File: src/rtl/ib.sv
// ib: per-input-port packet FIFO with one-hot request toward the crossbar.
// Optional drop counter enabled by defining IB_DROPCNT_EN.
`ifndef PKTW
`define PKTW 9
`endif
`ifndef PORT
`define PORT 3
`endif
`ifndef ASSERT
`define ASSERT 1'b1
`endif

module ib #(
  parameter int DEPTH = 4,
  parameter int PTRW  = $clog2(DEPTH)
) (
  input  logic            clk,
  input  logic            rst,
  input  logic [`PKTW:0]  i,
  input  logic [`PORT:0]  ack,
  output logic [`PKTW:0]  co,
  output logic [`PORT:0]  req,
  output logic            full
`ifdef IB_DROPCNT_EN
  ,
  output logic [7:0]      drop
`endif
);

  logic [`PKTW:0] mem [DEPTH];
  logic [PTRW-1:0] rp;
  logic [PTRW-1:0] wp;
  logic [PTRW:0]   cnt;
  logic [`PORT:0]  acka;
  logic [1:0]      dst;
  logic            nempty;
  logic            push;
  logic            pop;

  // normalise ack polarity to active-high
  assign acka   = ack ^ {(`PORT+1){~`ASSERT}};
  assign nempty = (cnt != '0);
  assign co     = nempty ? mem[rp] : '0;
  assign dst    = co[`PKTW:`PKTW-1];
  assign full   = (cnt == (PTRW+1)'(DEPTH));
  assign pop    = nempty && ((acka & req) != '0);
  assign push   = (i != '0) && (!full || pop);

  always_comb begin
    req = '0;
    if (nempty) begin
      unique case (dst)
        2'd0: req = 4'b0001;
        2'd1: req = 4'b0010;
        2'd2: req = 4'b0100;
        2'd3: req = 4'b1000;
        default: req = '0;
      endcase
    end
  end

  always_ff @(posedge clk) begin
    if (!rst && push)
      mem[wp] <= i;
  end

  always_ff @(posedge clk) begin
    if (rst) begin
      rp  <= '0;
      wp  <= '0;
      cnt <= '0;
    end else begin
      if (push)
        wp <= wp + 1'b1;
      if (pop)
        rp <= rp + 1'b1;
      unique case ({push, pop})
        2'b10:   cnt <= cnt + 1'b1;
        2'b01:   cnt <= cnt - 1'b1;
        default: cnt <= cnt;
      endcase
    end
  end

`ifdef IB_DROPCNT_EN
  always_ff @(posedge clk) begin
    if (rst)
      drop <= '0;
    else if ((i != '0) && full && !pop && (drop != 8'hFF))
      drop <= drop + 8'd1;
  end
`endif

endmodule

File: config.mk
export PLATFORM = asap7
export DESIGN_NAME = ib
export DESIGN_NICKNAME = d
export VERILOG_FILES = /design/src/rtl/ib.sv
export SDC_FILE = /design/constraint.sdc
export NUM_CORES = 1
export LEC_CHECK = 0
export ABC_CLOCK_PERIOD_IN_PS = 250
export BUFFER_PORTS_ARGS = -buffer_cell BUFx2_ASAP7_75t_R
export CORE_ASPECT_RATIO = 1.2
export CORE_MARGIN = 0.5
export CORE_UTILIZATION = 59
export CORNER = BC
export CTS_CLUSTER_DIAMETER = 20
export DETAILED_ROUTE_END_ITERATION = 10
export HOLD_SLACK_MARGIN = 6.0
export PLACE_DENSITY = 0.81
export SYNTH_ARGS = -nofsm -noshare
export SYNTH_HDL_FRONTEND = slang
export SYNTH_SLANG_ARGS = --single-unit
File: constraint.sdc
# times in ps, capacitances in fF
create_clock -name clk -period 250 [get_ports clk]
set_clock_uncertainty 10 [all_clocks]
set_input_delay 50 -clock clk [delete_from_list [all_inputs] [get_ports clk]]
set_output_delay 50 -clock clk [all_outputs]
set_load 0.5 [all_outputs]
==> flow_metrics.tcl, run 1 <==
set metrics [dict create \
    status "complete, but fails checks" \
    violations "negative setup slack" \
    layout-area-overhead-vs-synth_pct 24.1 \
    cts_tree "built" \
    netlist_instances 320 \
    first_pass_iters 4 \
    cts.sinks 49 \
    clk_pin_slew_ps 32 \
    worstPathArrival_ps 210 \
    grt_pass1_vias 2908 \
    design.portCount 31 \
    die_y_um 9.90 \
    finalHoldViolCount 0 \
    grt_pass1_wl_um 1290 \
    slew_viol_final 0 \
    hpwl_um 579 \
    final_cells 458 \
    worstPathRequired_ps 190 \
    drtIter0Drc 58 \
    crit_fanout 5 \
    yosysSeqAreaShare 0.367 \
    rows 32 \
    port_buffers 30 \
    fp.dieW_um 8.42 \
    insertion_delay_ps 42 \
    placed_area_um2 45.0 \
    power.density_nw_per_um2 34200 \
    wl_um 868 \
    grt_overflow 0 \
    vias_per_cell 6.96 \
    finalWorstSetupSlack_ps -20.0 \
    slew_headroom 0.743 \
    antenna_left 0 \
    ys_types 27 \
    drive_gt1_frac 0.449 \
    fillers 331 \
    die-area_um2 83.3 \
    grt_max_degree 21 \
    ys_ff_latch 49 \
    multi_input_area_um2 21.7 \
    drv_cap 0 \
    grt_usage 0.125 \
    path_cells "AND2x2 > AO211x2 > NAND2x1 > BUFx3 > AND2x4 > AND3x1 > BUFx3" \
    cp_common_cell "BUFx3" \
    start_util 0.614 \
    core_um2 63.5 \
    root_buffer "BUFx2" \
    fin_util 0.761 \
    numCtsBuffers 5 \
    crit_slowest_cell "DFFHQNx2" \
    syn_area_per_cell_um2 0.122 \
    startpoint_type "register" \
    min_period_ps 270 \
    design_area_um2 48.3 \
    fmax_mhz 3700 \
    end_kind "primary output" \
    rsz0062_at_grt "true" \
    dp_slack_ps -7.04 \
    dp_cells 434 \
    wire_per_inst_um 1.90 \
    total_power_mw 1.65 \
    ir_drop_v 0.00598 \
    hold_slack_ps 17.6 \
    place.gp.congestion 0.539 \
    hp-class "in2reg" \
    cts_buffer_depth 2 \
    p_leak_nw 32.6 \
    drc 0 \
    ys_warn_count 1 \
    critical-path-max-stage-delay_ps 57 \
    finalSetupTns_ps -718 \
    seqCellArea_um2 14.3 \
    finalSetupViolCount 60 \
    syn_nets 336 \
    period_share 1.08 \
    netlist_area_um2 38.9 \
    tightest_slew_ps 82.1 \
    critPathKind "reg2out" \
    nets 410 \
    dr_total_vias 3186 \
    n_antenna_cell 0 \
    htree_levels 2 \
]
logic make-up after synthesis:
| logic type | Yosys count | synth area share |
|---|---|---|
| buf+inv | 64 | 0.0921 |
| xor+xnor | 1 | 0.00412 |
| simple gates | 114 | 0.267 |
| compound gates | 92 | 0.270 |
| flops | 49 | 0.367 |
layout by cell type, fill, tap and decap left out, types with 2 or more instances in the layout:
cell type	count
OR3x1	22
AO211x2	4
AOI211x1	5
NOR2x2	2
BUFx4f	2
AND2x2	12
INVx3	2
AO21x1	26
OR4x1	3
AND2x4	4
OAI21x1	2
NOR2x1	7
NAND2x2	2
OA21x2	32
BUFx2	33
AOI22x1	4
INVx1	45
OA211x2	18
BUFx6f	13
DFFHQNx1	48
BUFx3	41
NAND2x1	23
AND3x1	30
OR2x2	5
metal layers:
layer,routed length (µm),GRT usage,vias to the layer above
M1,-,-,1234
M4,85,0.0226,36
M3,468,0.279,194
M6,0,0,0
M5,24,0.0286,0
M2,290,0.270,1722
M7,0,0,-
worst max-delay path, delay by kind of cell (launching register included):
family	cells	cell delay, ps
flip-flops	1	57
buffers and inverters	2	27
AO/OA/AOI/OAI	1	20
AND/OR/NAND/NOR	4	63
path summary, 6_finish.rpt:
| path | slack [ps] | to | cells past startpoint | startpoint |
|---|---|---|---|---|
| worst max register to register | -18 | mem[2][1]$_DFFE_PP_ | 10 | register |
| worst min register to register | 35 | mem[2][0]$_DFFE_PP_ | 2 | mem[2][0]$_DFFE_PP_ |
| worst max-delay path | -20 | req[1] | 7 | register |
| worst min-delay path | 18 | cnt[1]$_SDFFE_PP0P_ | 3 | rst |
flip-flops by register name (all words and copies together), names as in the netlist, named ones only:
name  cells
cnt       3
mem      40
rp        2
wp        2
what timing repair did:
item                       4_1_cts  5_1_grt
hold buffers                     0        0
setup buffers                    8        6
setup endpoints to repair       46       63
gates cloned                     2        1
resized for setup               13       14
pin swaps                        9       37
synth_stat cells:
library cell,number,area share
DFFHQNx1,49,0.37
INVx1,45,0.051
OA21x2,32,0.084
AND3x1,30,0.067
AO21x1,26,0.058
NAND2x1,25,0.056
OR3x1,22,0.049
OA211x2,18,0.054
AND2x2,16,0.036
BUFx2,14,0.026
NOR2x1,7,0.016
AOI211x1,5,0.022
OR2x2,5,0.011
AO211x2,4,0.024
AOI22x1,4,0.015
OR4x1,4,0.010
BUFx6f,3,0.011
OAI21x1,2,0.0060
AND3x2,1,0.0026
AND4x1,1,0.0026
AND5x2,1,0.0075
AO31x2,1,0.0060
BUFx3,1,0.0022
INVx3,1,0.0019
NAND3x1,1,0.0041
NOR2x2,1,0.0037
XOR2x2,1,0.0041
power breakdown:
part	internal [mW]	switching (mW)	total, mW
logic	0.507	0.383	0.890
clock network	0.0569	0.0952	0.152
registers	0.530	0.0794	0.610
total	1.09	0.558	1.65
area by class of cell:
cell class	instances	share of cell area
multi-input cells	208	0.449
flip-flops and latches	49	0.296
repair buffers	84	0.161
inverters	46	0.0423
well taps	64	0.0386
clock buffers	6	0.0124
clock inverters	1	0.00151
Power figures use the tool's default switching activity.
==> inputs of run 2 (changes only) <==
--- a/config.mk
+++ b/config.mk
@@ -9,12 +9,11 @@
 export BUFFER_PORTS_ARGS = -buffer_cell BUFx2_ASAP7_75t_R
 export CORE_ASPECT_RATIO = 1.2
 export CORE_MARGIN = 0.5
-export CORE_UTILIZATION = 59
+export CORE_UTILIZATION = 31
 export CORNER = BC
 export CTS_CLUSTER_DIAMETER = 20
 export DETAILED_ROUTE_END_ITERATION = 10
 export HOLD_SLACK_MARGIN = 6.0
-export PLACE_DENSITY = 0.81
 export SYNTH_ARGS = -nofsm -noshare
 export SYNTH_HDL_FRONTEND = slang
 export SYNTH_SLANG_ARGS = --single-unit
==> run 2 against run 1 <==
Against the previous run:
- the run still ends with negative setup slack unresolved
- maximum frequency shrank 0.92%
- setup slack lost 2.5 ps
- critical path depth grew 1
- count of clock-buffer cells in the layout grew 1
- sequential share of layout area shrank 1.3 points
- total power grew 5.8%
- first-iteration DRC count grew 31%
- utilization shrank 35 points
- via count shrank 4.0%
- flip-flop and latch count is the same
- critical endpoint unchanged
- final cell count grew 7.2%
- cell area grew 4.4%
==> flow_metrics.tcl, run 2 (synthesis gave the netlist of run 1 again) <==
set metrics [dict create \
    status "complete, but fails checks" \
    violations "negative setup slack" \
    place.gp.congestion 0.533 \
    finalSetupViolCount 63 \
    rows 45 \
    grt_overflow 0 \
    tightest_slew_ps 80.4 \
    drc 0 \
    min_period_ps 273 \
    port_buffers 30 \
    grt_pass1_wl_um 1340 \
    wire_per_inst_um 1.81 \
    grt_max_degree 33 \
    finalWorstSetupSlack_ps -22.5 \
    cts_tree "built" \
    startpoint_type "register" \
    rsz0062_at_grt "true" \
    reg.largest.list "mem: 40 flops, cnt: 3 flops" \
    clockPowerShare 0.138 \
    swShare 0.327 \
    hold_slack_ps 17.2 \
    core_um2 123 \
    p_int_mw 1.18 \
    regMostFlops "mem" \
    design.portCount 31 \
    antenna_left 0 \
    pwr-share-seq 0.348 \
    period_share 1.09 \
    fp.dieW_um 11.2 \
    finalHoldViolCount 0 \
    rr_worst_depth 12 \
    dr_total_vias 3059 \
    drtIter0Drc 76 \
    htree_levels 2 \
    hpwl_um 654 \
    power.density_nw_per_um2 34700 \
    first_pass_iters 4 \
    fmax_mhz 3670 \
    min_from "rst" \
    cts.hold.buffers_added 0 \
    regToRegSetupSlack_ps -19 \
    slew_headroom 0.749 \
    clk_pin_slew_ps 23 \
    cts_buffer_depth 2 \
    n_antenna_cell 0 \
    drive_gt1_frac 0.464 \
    die-area_um2 149 \
    end_kind "primary output" \
    fin_util 0.409 \
    grt_pass1_vias 2867 \
    critPathKind "reg2out" \
    p_leak_nw 34.3 \
    drv_cap 0 \
    min_path_cells 3 \
    combinationalPowerShare 0.514 \
    layout-area-overhead-vs-synth_pct 29.6 \
    crit_fanout 6 \
    grt_usage 0.0718 \
    nets 416 \
    worstPathRequired_ps 190 \
    min_to "cnt[1]$_SDFFE_PP0P_" \
    root_buffer "BUFx4" \
    total_power_mw 1.75 \
    vias_per_cell 6.23 \
    cts.sinks 49 \
    final_cell_mix "DFFHQNx1, BUFx3, INVx1, OA21x2, AND3x1" \
    start_util 0.316 \
    worstPathArrival_ps 213 \
    insertion_delay_ps 46 \
    power.switching_mw 0.572 \
    numCtsBuffers 5 \
    largest_reg_flops 40 \
    hp-class "in2reg" \
    die_y_um 13.3 \
    ir_drop_v 0.00777 \
    wl_um 890 \
    slew_viol_final 0 \
]
==> run 2: power groups by stage <==
stage	clock (mW)	combinational [mW]	sequential, mW
after floorplan	0	0.615	0.613
after global placement	0	0.791	0.622
after detailed placement	0	0.797	0.622
after CTS	0.241	0.862	0.609
after global routing	0.248	0.936	0.616
final	0.240	0.899	0.609
==> run 2: repair_timing <==
item / in CTS / in global routing
resized for setup: 21 / 16
setup endpoints to repair: 46 / 63
setup buffers: 9 / 6
cloned: 2 / 3
pin swaps: 16 / 53
==> run 2: cell type report <==
cell class                 count  area [µm²]
clock buffer                   7        1.18
clock inverter                 1       0.117
fill                         605        72.9
inverter                      46        2.04
multi-input combinational    209        21.9
sequential                    49        14.3
tap                           90        2.62
timing repair buffer          89        8.25
==> run 2: critical path: stages, from the launching register on <==
cell and delay (ps):
DFFHQNx2 54, INVx3 8, BUFx6f 14, AO211x2 22
NAND2x2 10, BUFx3 15, AND2x4 14, AND3x1 17
BUFx3 12
==> run 2: through the flow <==
step                      TNS, ps  instances  instance area [µm²]  worst slack, ps
after floorplan                 0        320                 38.9             4.86
after global placement      -96.3        463                 46.0            -5.48
after detailed placement     -247        463                 46.0            -10.8
after CTS                    -354        482                 49.1            -23.9
after global routing        -1175        491                 50.4            -27.0
final                        -900        491                 50.4            -22.5
==> run 2: layer usage <==
layer / wire, µm / global-route usage
M7: 0 / 0
M6: 0 / 0
M5: 8 / 0.0109
M4: 48 / 0.0150
M3: 502 / 0.171
M2: 330 / 0.144
==> run 2: worst max path at each step <==
stage	from	end	cells after the start
2_1_floorplan	cnt[1]$_SDFFE_PP0P_	register	8
3_3_place_gp	register	mem[3][5]$_DFFE_PP_	9
3_5_place_dp	register	mem[3][3]$_DFFE_PP_	9
4_1_cts	register	req[1]	8
5_1_grt	register	req[1]	8
6_report	register	req[1]	8
==> inputs of run 3 (changes only) <==
--- a/config.mk
+++ b/config.mk
@@ -14,6 +14,7 @@
 export CTS_CLUSTER_DIAMETER = 20
 export DETAILED_ROUTE_END_ITERATION = 10
 export HOLD_SLACK_MARGIN = 6.0
+export PLACE_DENSITY_LB_ADDON = 0.15
 export SYNTH_ARGS = -nofsm -noshare
 export SYNTH_HDL_FRONTEND = slang
 export SYNTH_SLANG_ARGS = --single-unit
==> run 3 against run 2 <==
Against the previous run:
- the run still ends with negative setup slack unresolved
- utilization is essentially flat
- final cell count grew 0.41%
- sequential power is essentially flat
- combinational power grew 3.7%
- maximum frequency is essentially flat
- critical endpoint is now req[0]
==> flow_metrics.tcl, run 3 (synthesis gave the netlist of run 1 again) <==
set metrics [dict create \
    hp-class "in2reg" \
    crit_family "flip-flops" \
    placed_area_um2 46.0 \
    cts.hold.buffers_added 0 \
    root_buffer "BUFx4" \
    fmax_mhz 3670 \
    antenna_left 0 \
    fp.dieW_um 11.2 \
    grt_pass1_wl_um 1360 \
    pwr-share-seq 0.357 \
    nets 418 \
    critical-path-max-stage-delay_ps 53 \
    crit_slowest_cell "DFFHQNx2" \
    grt_pass1_vias 2810 \
    first_pass_iters 4 \
    numCtsBuffers 5 \
    vias_per_cell 6.06 \
    clk_pin_slew_ps 21 \
    htree_levels 2 \
    insertion_delay_ps 44 \
    path_cells "BUFx3 > AND2x4 > AO211x2 > BUFx3 > AND5x2 > BUFx3" \
    die_y_um 13.3 \
    end_kind "primary output" \
    reg.largest.list "mem: 40 flops, cnt: 3 flops" \
    cp_common_cell "BUFx3" \
    period_share 1.09 \
    regMostFlops "mem" \
    final_common_cell "BUFx3" \
    rows 45 \
    n_antenna_cell 0 \
    swShare 0.331 \
    p_int_mw 1.14 \
    regToRegSetupSlack_ps -18 \
    final_cell_mix "BUFx3, DFFHQNx1, INVx1, OA21x2, AND3x1" \
    drc 0 \
    status "complete, but fails checks" \
    finalSetupTns_ps -718 \
    rsz0062_at_grt "true" \
    crit_fanout 6 \
    largest_reg_flops 40 \
    multi_input_area_um2 22.0 \
    seqCellArea_um2 14.3 \
    dr_total_vias 2986 \
    fin_util 0.409 \
    hpwl_um 634 \
    place.gp.congestion 0.520 \
    finalSetupViolCount 63 \
    start_util 0.316 \
    tightest_slew_ps 46.6 \
    die-area_um2 149 \
    startpoint_type "register" \
    rr_worst_depth 10 \
    cts.sinks 49 \
    clockPowerShare 0.095 \
    wire_per_inst_um 1.84 \
    drv_cap 0 \
    drtIter0Drc 35 \
    grt_usage 0.0736 \
    drive_gt1_frac 0.469 \
    finalHoldViolCount 0 \
    reg2reg_to "wp[1]$_SDFFE_PP0P_" \
    cts_tree "built" \
    slew_headroom 0.854 \
    fillers 654 \
    core_um2 123 \
    port_buffers 30 \
    combinationalPowerShare 0.547 \
    min_to "cnt[1]$_SDFFE_PP0P_" \
    layout-area-overhead-vs-synth_pct 29.6 \
    finalWorstSetupSlack_ps -22.6 \
    min_from "rst" \
    violations "negative setup slack" \
    power.switching_mw 0.563 \
    power.density_nw_per_um2 33700 \
    min_period_ps 273 \
    cp_num_buf_inv 3 \
    grt_max_degree 33 \
    p_leak_nw 34.8 \
    grt_overflow 0 \
    design_area_um2 50.5 \
    worstPathArrival_ps 213 \
    critPathKind "reg2out" \
    min_path_cells 3 \
    cts_buffer_depth 2 \
    dp_cells 462 \
    slew_viol_final 0 \
    design.portCount 31 \
    wl_um 907 \
    final_cells 493 \
    ir_drop_v 0.00790 \
    worstPathRequired_ps 190 \
]
[run 3: cell types whose count changed in the layout (fill, tap and decap cells not counted), sizes merged]
cell  before  now
BUF       96   98
[run 3: power by group through the flow]
stage	sequential, mW	combinational (mW)	clock, mW
after CTS	0.606	0.863	0.166
after global placement	0.621	0.803	0
after detailed placement	0.620	0.806	0
after global routing	0.616	0.977	0.173
after floorplan	0.613	0.615	0
final	0.609	0.932	0.162
[run 3: worst max path at each step]
stage / start / end / slack (ps) / depth (start not counted)
after floorplan: cnt[1]$_SDFFE_PP0P_ / register / 5 / 8
after global placement: register / mem[3][7]$_DFFE_PP_ / -0.7 / 7
after detailed placement: register / mem[3][4]$_DFFE_PP_ / -4 / 9
after CTS: register / req[2] / -12 / 6
after global routing: register / req[0] / -29 / 6
final: register / req[0] / -23 / 6
[run 3: layout make-up]
cell class	count	area share
multi-input combinational	209	0.437
sequential	49	0.283
clock inverter	1	0.00144
timing repair buffer	91	0.172
clock buffer	7	0.0139
tap	90	0.0520
inverter	46	0.0405
[run 3: stage by stage]
stage | hold WS (ps) | setup WS (ps) | power (mW)
floorplan | 33.6 | 4.86 | 1.23
global placement | 35.0 | -0.704 | 1.42
detailed placement | 35.0 | -3.86 | 1.43
CTS | 18.0 | -11.5 | 1.63
global route | 17.5 | -28.6 | 1.77
finish | 18.5 | -22.6 | 1.70
[run 3: worst reg2reg max path, delay by kind of cell (launching register included)]
kind / cells / stage delay [ps]
buffers and inverters: 3 / 55
AO/OA/AOI/OAI: 4 / 97
AND/OR/NAND/NOR: 3 / 46
flip-flops: 1 / 54
[run 3: timing repair]
item,CTS,global route
setup endpoints to repair,24,62
setup buffers,11,9
gates cloned,0,5
resized for setup,15,29
pin swaps,10,48
[run 3: metal layers]
layer	global-route usage	vias to the layer above	routed length, µm
M7	0	-	0
M3	0.151	84	482
M2	0.171	1625	370
M1	-	1253	-
M6	0	0	0
M5	0.0167	0	17
M4	0.0167	24	37
